===== src/rtl/alu181_pkg.sv =====
// Shared types and constants for the nibble-serial 74181 word sequencer.
// Function codes are given in the active-high data convention.
package alu181_pkg;

  localparam int SLICE_W = 4;

  typedef enum logic [1:0] {
    IDLE,
    RUN,
    DONE
  } state_t;

  typedef struct packed {
    logic [3:0] s;
    logic       m;
  } cmd_t;

  localparam logic [3:0] S_ADD = 4'b1001;
  localparam logic [3:0] S_SUB = 4'b0110;
  localparam logic [3:0] S_XOR = 4'b0110;
  localparam logic [3:0] S_AND = 4'b1011;

endpackage


===== src/rtl/alu181_slice.sv =====
// Combinational 4-bit 74181-style ALU slice, active-high data,
// active-low ripple carry in/out.
module alu181_slice
  import alu181_pkg::*;
(
  input  logic [SLICE_W-1:0] a,
  input  logic [SLICE_W-1:0] b,
  input  logic [3:0]         s,
  input  logic               cn_n,
  input  logic               m,
  output logic [SLICE_W-1:0] f,
  output logic               cn4_n,
  output logic               x,
  output logic               y
);

  logic [SLICE_W-1:0] e;
  logic [SLICE_W-1:0] d;
  logic [SLICE_W-1:0] cb;

  always_comb begin
    for (int i = 0; i < SLICE_W; i++) begin
      e[i] = ~((a[i] & b[i] & s[3]) | (a[i] & ~b[i] & s[2]));
      d[i] = ~((~b[i] & s[1]) | (b[i] & s[0]) | a[i]);
    end
  end

  // cb is the carry into each bit in the complemented-data domain,
  // where d acts as generate and e as propagate.
  always_comb begin
    cb[0] = cn_n;
    cb[1] = d[0] | (e[0] & cn_n);
    cb[2] = d[1] | (e[1] & d[0])
          | (e[1] & e[0] & cn_n);
    cb[3] = d[2] | (e[2] & d[1])
          | (e[2] & e[1] & d[0])
          | (e[2] & e[1] & e[0] & cn_n);
  end

  always_comb begin
    for (int i = 0; i < SLICE_W; i++) begin
      f[i] = e[i] ^ d[i] ^ (~cb[i] | m);
    end
  end

  assign y = ~(d[3]
             | (e[3] & d[2])
             | (e[3] & e[2] & d[1])
             | (e[3] & e[2] & e[1] & d[0]));

  assign x = ~(&e);

  assign cn4_n = ~(y & ~((&e) & cn_n));

endmodule


===== src/rtl/alu181_word_sequencer.sv =====
// Word-wide front end that runs one 74181 slice nibble-serially,
// LSB nibble first, with valid/ready on both sides.
module alu181_word_sequencer
  import alu181_pkg::*;
#(
  parameter int NIBBLES = 4
) (
  input  logic                   clk,
  input  logic                   rst_n,
  input  logic                   in_valid,
  output logic                   in_ready,
  input  logic [4*NIBBLES-1:0]   a,
  input  logic [4*NIBBLES-1:0]   b,
  input  logic [3:0]             s,
  input  logic                   m,
  input  logic                   cin_n,
  output logic                   out_valid,
  input  logic                   out_ready,
  output logic [4*NIBBLES-1:0]   f,
  output logic                   cout_n,
  output logic                   aeb
);

  localparam int W  = 4 * NIBBLES;
  localparam int CW = (NIBBLES > 1) ? $clog2(NIBBLES) : 1;
  localparam logic [CW-1:0] LAST = CW'(NIBBLES - 1);

  state_t state;
  state_t state_n;

  logic [CW-1:0] cnt;
  logic [W-1:0]  a_q;
  logic [W-1:0]  b_q;
  cmd_t          cmd_q;
  logic          carry_n;
  logic          aeb_acc;
  logic          last;
  logic          accept;

  logic [SLICE_W-1:0] sl_a;
  logic [SLICE_W-1:0] sl_b;
  logic [SLICE_W-1:0] sl_f;
  logic               sl_cn4_n;
  logic               slice_x_unused;
  logic               slice_y_unused;

  assign last   = (cnt == LAST);
  assign accept = in_valid && in_ready;
  assign sl_a   = a_q[SLICE_W*cnt +: SLICE_W];
  assign sl_b   = b_q[SLICE_W*cnt +: SLICE_W];

  alu181_slice u_slice (
    .a     (sl_a),
    .b     (sl_b),
    .s     (cmd_q.s),
    .cn_n  (carry_n),
    .m     (cmd_q.m),
    .f     (sl_f),
    .cn4_n (sl_cn4_n),
    .x     (slice_x_unused),
    .y     (slice_y_unused)
  );

  always_comb begin
    state_n = state;
    unique case (state)
      IDLE: if (accept) state_n = RUN;
      RUN:  if (last) state_n = DONE;
      DONE: if (out_ready) state_n = IDLE;
      default: state_n = IDLE;
    endcase
  end

  // Handshake flags are registered copies of the next-state decode.
  always_ff @(posedge clk or negedge rst_n) begin
    if (!rst_n) begin
      state     <= IDLE;
      in_ready  <= 1'b1;
      out_valid <= 1'b0;
    end else begin
      state     <= state_n;
      in_ready  <= (state_n == IDLE);
      out_valid <= (state_n == DONE);
    end
  end

  always_ff @(posedge clk or negedge rst_n) begin
    if (!rst_n) begin
      cnt     <= '0;
      a_q     <= '0;
      b_q     <= '0;
      cmd_q   <= '0;
      carry_n <= 1'b1;
      aeb_acc <= 1'b0;
      f       <= '0;
      cout_n  <= 1'b1;
      aeb     <= 1'b0;
    end else begin
      unique case (state)
        IDLE: begin
          if (accept) begin
            a_q     <= a;
            b_q     <= b;
            cmd_q   <= '{s: s, m: m};
            cnt     <= '0;
            carry_n <= cin_n;
            aeb_acc <= 1'b1;
          end
        end
        RUN: begin
          f[SLICE_W*cnt +: SLICE_W] <= sl_f;
          carry_n <= sl_cn4_n;
          aeb_acc <= aeb_acc & (&sl_f);
          cnt     <= cnt + 1'b1;
          // Flags are published only once the word is complete.
          if (last) begin
            cout_n <= sl_cn4_n;
            aeb    <= aeb_acc & (&sl_f);
          end
        end
        default: ;
      endcase
    end
  end

endmodule


===== config.mk =====
export PLATFORM = ihp-sg13g2
export DESIGN_NAME = alu181_word_sequencer
export DESIGN_NICKNAME = d
export VERILOG_FILES = /design/src/rtl/alu181_pkg.sv /design/src/rtl/alu181_slice.sv /design/src/rtl/alu181_word_sequencer.sv
export SDC_FILE = /design/constraint.sdc
export NUM_CORES = 1
export LEC_CHECK = 0
export BUFFER_PORTS_ARGS = -buffer_cell sg13g2_buf_2
export CAP_MARGIN = 15
export CELL_PAD_IN_SITES_DETAIL_PLACEMENT = 0
export CELL_PAD_IN_SITES_GLOBAL_PLACEMENT = 1
export CORE_MARGIN = 20
export CORE_UTILIZATION = 45
export CTS_CLUSTER_SIZE = 4
export DETAILED_ROUTE_END_ITERATION = 10
export PLACE_DENSITY = 0.78
export SKIP_LAST_GASP = 1
export SLEW_MARGIN = 20
export SYNTH_ARGS = -nofsm -noshare
export SYNTH_HDL_FRONTEND = slang
export SYNTH_SLANG_ARGS = --single-unit

===== constraint.sdc =====
create_clock -name clk -period 2.9 [get_ports clk]
set_input_delay 0.145 -clock clk [delete_from_list [all_inputs] [get_ports clk]]
set_output_delay 0.145 -clock clk [all_outputs]
set_load 0.01 [all_outputs]

* Word-level counts from Yosys, hierarchy flattened
Cells that the tools add are included.
** Cells by class
- Shifts and indexed selects :: 4
- Muxes and demuxes :: 11
- Add/sub/neg operators :: 2
- Reductions and logical operators :: 9
- Equality and inequality tests :: 5
- Bitwise logic cells :: 93
** Operators with widths (number)
- 1-bit bitwise AND :: 41
- 4-bit negation with 34-bit output :: 1
- 4-bit by 34-bit variable shift with 16-bit output (first input constant) :: 1
- 4-bit by 34-bit indexed part select with 16-bit output :: 1
- 16-bit by 5-bit indexed part select with 4-bit output :: 2
- 1-bit OR :: 25
- 1-bit NOT :: 19
- 16-bit bitwise mux :: 1
- 2-bit two-way mux :: 4
- 4-bit AND reduction :: 2
- 1-bit XOR :: 8
- 2-bit == test (second input constant) :: 3
- 2-bit case mux with 3 select lines :: 1
- 2-bit AND reduction :: 3
- 2-bit logical NOT :: 2
- 1-bit case mux with 2 select lines :: 2
- 2-bit case mux with 2 select lines :: 1
- 2-bit by 1-bit adder with 2-bit output (second input constant) :: 1
- 2-bit by 1-bit == test with 1-bit output (second input constant) :: 1
- 1-bit two-way mux :: 2
- 2-bit inequality test (second input constant) :: 1
- 2-bit nonzero test :: 1
- 1-bit logical AND :: 1
** Word-level totals
- Logic and storage cells :: 137
- Input port bits :: 42
- Register bits after elaboration :: 63

* Depth between registers and ports, before layout
Gate-level depths: netlist of the first run.
- Depth after elaboration :: 16
- Depth in mapped cells :: 9

* Modules after synthesis
A second synthesis of the first run with hierarchy kept.
** Second synthesis, totals
- Cells, all modules :: 218
- Area, all modules :: 5374.0 µm²
** By module, submodules not included
- alu181_word_sequencer :: sequential area each 3037.3 µm², instances 1, area an instance 4857.0 µm², cells each 169
- alu181_slice :: sequential area each 0.0 µm², instances 1, area an instance 517.0 µm², cells each 49

* Worst setup path after synthesis of the first run
No wires, ideal clock.
- Path kind :: register to register
- Start point :: register cnt[0]
- End point :: register aeb
- Arrival :: 1370 ps
- Setup time :: 128 ps
- Slack :: 1402 ps
- Cell stages (with the launch flop) :: 9
- Buffers on the path :: 1
- Cells stage by stage :: dfrbpq_1 > buf_8 > mux4_1 > mux2_1 > o21ai_1 > and4_1 > or3_2 > xnor2_1 > o21ai_1
** On the way
- Word-level cells in the longest chain between the ends :: 15
- Elaborated cells on any way between the ends :: 83
- Classes of those cells :: eq/ne (1); shift (2); bitwise (78); reduce/logical (2)
** RTL lines
- from (decl) :: line alu181_word_sequencer.sv:31 : logic [CW-1:0] cnt;
- from (signal assigned) :: line alu181_word_sequencer.sv:114 : cnt <= cnt + 1'b1;
- 16-bit by 5-bit indexed part select with 4-bit output :: line alu181_word_sequencer.sv:50 : assign sl_b = b_q[SLICE_W*cnt +: SLICE_W];
- 1-bit NOT :: line alu181_slice.sv:23, alu181_slice.sv:24
- 1-bit bitwise AND, on equally long branches :: line alu181_slice.sv:23, alu181_slice.sv:24
- 1-bit bitwise AND or 1-bit OR (tied branches) :: line alu181_slice.sv:23, alu181_slice.sv:24
- 1-bit OR, on equally long branches :: line alu181_slice.sv:23, alu181_slice.sv:24
- 1-bit NOT, on equally long branches :: line alu181_slice.sv:23, alu181_slice.sv:24
- 1-bit bitwise AND, on equally long branches :: line alu181_slice.sv:35, alu181_slice.sv:36, alu181_slice.sv:37
- 1-bit OR, or another cell as far along :: line alu181_slice.sv:35 : cb[3] = d[2] | (e[2] & d[1])
- 1-bit OR or 1-bit bitwise AND (tied branches) :: line alu181_slice.sv:36, alu181_slice.sv:37
- 1-bit OR :: line alu181_slice.sv:37 : | (e[2] & e[1] & e[0] & cn_n);
- 1-bit NOT :: line alu181_slice.sv:42 : f[i] = e[i] ^ d[i] ^ (~cb[i] | m);
- 1-bit OR :: line alu181_slice.sv:42
- 1-bit XOR :: line alu181_slice.sv:42
- 4-bit AND reduction :: line alu181_word_sequencer.sv:118 : aeb <= aeb_acc & (&sl_f);
- 1-bit bitwise AND :: line alu181_word_sequencer.sv:118
- to (signal assigned) :: line alu181_word_sequencer.sv:118
- to (decl) :: line alu181_word_sequencer.sv:21 : output logic aeb
Parallel ways exist; a longest one is shown, timed or not.
A chain may end at the register's enable or synchronous reset.

* Worst setup path in the final report of the first run
Same ends and word-level chain as after synthesis.

==> flow_summary.toml, run 1 <==
[status]
status = "finished, violations left"
violations = "fanout limit"

[worst_setup_path]
path_cells = "buf_1 -> mux4_1 -> mux4_1 -> nor4_1 -> a21o_1 -> a21o_1 -> nand4_1 -> o21ai_1"
critPathArrivalTime_ns = 2.07
path_delay_family = "multiplexers"
required_ns = 3.10
endpoint_kind = "register"
slowest_stage = "dfrbpq_1"
crit_fanout = 8
max_stage_delay_ns = 0.37
crit_type = "reg -> reg"
cp_num_buf_inv = 1
crit_path_start_kind = "register"

[layout]
multi_input_area_um2 = 2290
instances_no_fill = 369
regArea_um2 = 3040
final_common_cell = "dfrbpq_1"
final_cell_mix = "dfrbpq_1 (62), buf_2 (61), mux2_1 (52)"
n_fill_cell = 561
diodes = 0
drive_gt1_frac = 0.214
nNetsFinal = 411
fin_util = 0.606
area_growth_pct = 28.8

[die]
die_h_um = 150
die_w_um = 150
taps = 0
core_area_um2 = 11600
start_util = 0.471
die_area_um2 = 22600
io_pins = 62
std_cell_rows = 28

[detailed_routing]
vias = 2150
drt_iter0_drc = 99
drc_errors = 0
drt-vias-per-instance = 5.83
wl_per_cell_um = 26.3
wirelength_mm = 9.71
ant_nets = 0
first_pass_iters = 4

[timing]
skew_ns = 0.00877
rsz0062_at_grt = "false"
final_max_slew_viol_count = 0
hold_violations = 0
drv_fanout = 1
finalSetupTns_ns = 0
relSlewSlack = 0.878
fmaxAchievable_mhz = 536
layout_min_cycle_time_ns = 1.87
tightest_slew_ns = 0.305
final-setup-viol-count = 0
finalCritPeriodShare = 0.643

[clock_network]
insertion_delay_ns = 0.34
clockBufferDepth = 2
cts.htree.levels = 4
tritoncts = "built"
cts_setup_buffers = 0
clk_transition_reported_paths_ns = 0.03
cts.sinks = 62
cts_buffers = 17
root_buffer = "buf_4"

[synthesis]
syn_area_um2 = 5480
synth_nets = 287
synthCells = 245
seq_area_frac_synth = 0.554
ys.flop_type = "dfrbpq_1"
synth_warnings = 1
synth.avg_cell_area_um2 = 22.4
ys_types = 28
synth_seq_cells = 62

[placement]
place_congestion = 0.522
dpl.cell_count = 314
hpwl_mm = 7.31
numPortBuffers = 61

[grt]
grt_max_degree = 17
grt_pass1_vias = 2338
antenna_found_initial = 0
grt_pass1_wl_mm = 15.3
gr-usage-all-layers = 0.0627
gr-total-overflow = 0

[hold_path]
hold_class = "in -> reg"

[run]
drv_cap = 0
what timing repair did:
action | 4_1_cts | 5_1_grt
hold endpoints to repair | 34 | 4
hold buffers | 34 | 2
resized for setup | 0 | 0
cells in the mapped netlist (5+ instances only):
library cell / count / area share
a21o_1: 5 / 0.012
a21oi_1: 11 / 0.018
buf_1: 7 / 0.0093
dfrbpq_1: 62 / 0.55
inv_1: 10 / 0.0099
mux2_1: 52 / 0.17
mux4_1: 11 / 0.077
nand2_1: 17 / 0.023
nand2b_1: 10 / 0.017
nor2_1: 13 / 0.017
o21ai_1: 16 / 0.026
logic make-up (layout without fill, tap and decap cells):
logic type                count (synthesis)  after routing  share of synthesized area
muxes                                    63             63                      0.249
DFF                                      62             62                      0.554
and+or+nand+nor                          60             60                     0.0934
AOI/OAI and AO/OA                        36             36                     0.0649
buffers and inverters                    20            144                     0.0278
xor gates and xnor gates                  4              4                     0.0106
worst paths after layout:
kind	start	end	slack, ns	cells past startpoint
max reg2reg	cnt[0]	aeb	1.03	8
min reg2reg	f[10]	f[10]	0.29	2
max in group asynchronous	rst_n	a_q[14]	1.82	5
min in group asynchronous	rst_n	out_valid	0.38	2
min	a[4]	a_q[4]	0.02	2
max	cnt[0]	aeb	1.03	8
final cells by class:
| type | instances | area share |
|---|---|---|
| Multi-Input combinational cell | 163 | 0.324 |
| Inverter | 10 | 0.00772 |
| Timing Repair Buffer | 115 | 0.180 |
| Clock buffer | 17 | 0.0556 |
| Clock inverter | 2 | 0.00154 |
| Sequential cell | 62 | 0.431 |
flip-flops by register name, indices dropped and copies added (netlist names):
signal / count
cmd_q: 5
carry_n: 1
state: 1
out_valid: 1
in_ready: 1
f: 16
aeb_acc: 1
a_q: 16
aeb: 1
b_q: 16
cnt: 2
cout_n: 1
stage by stage:
step | worst slack [ns] | hold WS [ns] | area, um2
after floorplan | 1.40 | 0.241 | 5480
after global placement | 1.09 | 0.273 | 6060
after detailed placement | 1.05 | 0.278 | 6060
after CTS | 1.02 | 0.000747 | 7020
after global routing | 0.881 | 0.00205 | 7050
final | 1.03 | 0.0216 | 7050
metal layers:
metal | track usage | wire (um) | vias up
Metal1 | - | - | 1192
Metal2 | 0.162 | 5390 | 946
Metal3 | 0.0961 | 4210 | 12
Metal4 | 0 | 118 | 0
Metal5 | 0 | 0 | -
worst reg2reg max path, stage delays in order (launching register included):
cell and delay (ns):
dfrbpq_1 0.37, buf_1 0.25, mux4_1 0.22, mux4_1 0.32
nor4_1 0.13, a21o_1 0.11, a21o_1 0.12, nand4_1 0.12
o21ai_1 0.10
Power of run 1 is not shown: default switching activity piles up to over one toggle a cycle in this logic, so the estimate is an artifact.
==> run 2, diff against run 1 <==
--- a/config.mk
+++ b/config.mk
@@ -10,10 +10,10 @@
 export CELL_PAD_IN_SITES_DETAIL_PLACEMENT = 0
 export CELL_PAD_IN_SITES_GLOBAL_PLACEMENT = 1
 export CORE_MARGIN = 20
-export CORE_UTILIZATION = 45
+export CORE_UTILIZATION = 41
 export CTS_CLUSTER_SIZE = 4
 export DETAILED_ROUTE_END_ITERATION = 10
-export PLACE_DENSITY = 0.78
+export PLACE_DENSITY = 0.75
 export SKIP_LAST_GASP = 1
 export SLEW_MARGIN = 20
 export SYNTH_ARGS = -nofsm -noshare
==> constraint.sdc (replaced) <==
create_clock -name clk -period 1.5 [get_ports clk]
set_input_delay 0.075 -clock clk [delete_from_list [all_inputs] [get_ports clk]]
set_output_delay 0.075 -clock clk [all_outputs]
set_load 0.01 [all_outputs]
==> run 2 against run 1 <==
Compared with the run above: the flow finishes with violations (fanout limit, setup timing); non-clock buffer count up 36; critical path depth rose by 1; first-iteration DRC count shrank 15%; worst hold slack gained 0.026 ns; final area increased by 6.2%; routed wire length up 6.4%; sequential cell count unchanged; critical path type unchanged.
==> flow_summary.toml, run 2 (synthesized netlist as in run 1, its figures left out) <==
[status]
status = "finished, violations left"
violations = "fanout limit, setup timing"

[hold_path]
whs_path_depth = 6
min_to = "carry_n"
hp-start = "cin_n"
hold_class = "in -> reg"

[worst_setup_path]
critPathArrivalTime_ns = 1.82
required_ns = 1.72
endpoint_kind = "register"
cp_num_buf_inv = 3
crit_path_start_kind = "register"
r2r_start = "cnt[0]"
rr_worst_depth = 9
path_cells = "buf_8 -> mux4_1 -> mux2_1 -> o21ai_1 -> nand4_1 -> a22oi_1 -> buf_1 -> buf_1 -> mux2_1"
r2r_end = "f[6]"
max_stage_delay_ns = 0.25
crit_type = "reg -> reg"
slowest_stage = "mux4_1"
crit_fanout = 7
path_delay_family = "multiplexers"
rrSetupSlack_ns = -0.10

[layout]
final_cell_mix = "buf_2 (70), dfrbpq_1 (60), mux2_1 (52)"
fin_area_um2 = 7490
area_growth_pct = 36.8
fin_util = 0.593
diodes = 0
drive_gt1_frac = 0.254
reg_top3 = "a_q (16), b_q (16), f (16)"
final_common_cell = "buf_2"
nNetsFinal = 447

[grt]
grt_max_degree = 17
antenna_found_initial = 0
gr-usage-all-layers = 0.0607
grt_pass1_vias = 2579
gr-total-overflow = 0
grt_pass1_wl_mm = 16.2

[clock_network]
cts.htree.levels = 4
tritoncts = "built"
cts.sinks = 62
cts_buffers = 17
root_buffer = "buf_4"
clockBufferDepth = 2
clk_transition_reported_paths_ns = 0.03
insertion_delay_ns = 0.34

[detailed_routing]
vias = 2301
wl_per_cell_um = 25.5
drc_errors = 0
first_pass_iters = 4
wirelength_mm = 10.3
drt_iter0_drc = 84
ant_nets = 0
drt-vias-per-instance = 5.68

[die]
die_area_um2 = 24200
std_cell_rows = 29
taps = 0
core_area_um2 = 12600
start_util = 0.434
die_w_um = 156
die_h_um = 156
io_pins = 62

[placement]
numPortBuffers = 61
pre_cts_ws_ns = -0.0711
dpl-instance-area_um2 = 6310
hpwl_mm = 7.80
place_congestion = 0.510

[timing]
final_max_slew_viol_count = 0
layout_min_cycle_time_ns = 1.60
final-setup-viol-count = 10
tightest_slew_ns = 0.273
hold_slack_ns = 0.0474
rsz0062_at_grt = "true"
hold_violations = 0
fmaxAchievable_mhz = 624
relSlewSlack = 0.891
final.setup.worst_slack_ns = -0.103
drv_fanout = 1
skew_ns = 0.00925
finalCritPeriodShare = 1.07

[run]
drv_cap = 0
run 2: cell count changes in the layout (fill, tap and decap cells not counted), moves of 2 or more:
cell / before / now
dlygate4sd3_1: 36 / 39
nand2_1: 17 / 14
a21oi_1: 11 / 9
buf_2: 61 / 70
nor4_2: 0 / 2
buf_8: 16 / 21
nor4_1: 2 / 0
a21oi_2: 0 / 2
dfrbpq_2: 0 / 2
dfrbpq_1: 62 / 60
nand2_2: 0 / 3
buf_1: 18 / 37
run 2: layer usage:
metal,up-vias,track usage,wire length [um]
Metal5,-,0,2
Metal4,2,0,72
Metal3,17,0.100,4730
Metal2,1025,0.148,5530
Metal1,1257,-,-
run 2: worst max-delay path by stage:
stage                     startpoint  depth (start not counted)    to  slack (ns)
final                         cnt[0]                          9  f[6]       -0.10
after global placement        cnt[1]                          8   aeb       -0.07
after detailed placement      cnt[0]                          8  f[3]       -0.07
after floorplan               cnt[0]                          8   aeb       0.002
after global routing          cnt[0]                          8   aeb       -0.18
after CTS                     cnt[1]                          8   aeb       -0.04
run 2: area by class of cell:
| cell class | instances | area [um2] |
|---|---|---|
| Timing Repair Buffer | 151 | 1660 |
| Inverter | 10 | 54.4 |
| Sequential cell | 62 | 3040 |
| Multi-Input combinational cell | 163 | 2340 |
| Clock buffer | 17 | 392 |
| Clock inverter | 2 | 10.9 |
| Fill cell | 650 | 5130 |
run 2: repair_timing:
action | CTS | global route
endpoints found under the setup margin | 14 | 20
hold endpoints to repair | 45 | 0
gates resized for setup | 7 | 6
hold buffers | 39 | 0
setup buffers | 8 | 4
gates cloned | 0 | 0
pin swaps | 12 | 16
run 2: tightest hold or removal path, stage by stage:
cell and delay [ns]:
buf_2 0.06, nor2_1 0.03, a21oi_1 0.06, o21ai_1 0.05, inv_1 0.04, a21oi_2 0.03
run 2: through the flow:
stage	TNS [ns]	std cells
floorplan	0	245
global placement	-0.0969	337
detailed placement	-0.405	337
CTS	-0.107	403
global route	-1.60	405
finish	-0.549	405
Power of run 2 is left out for the same reason.
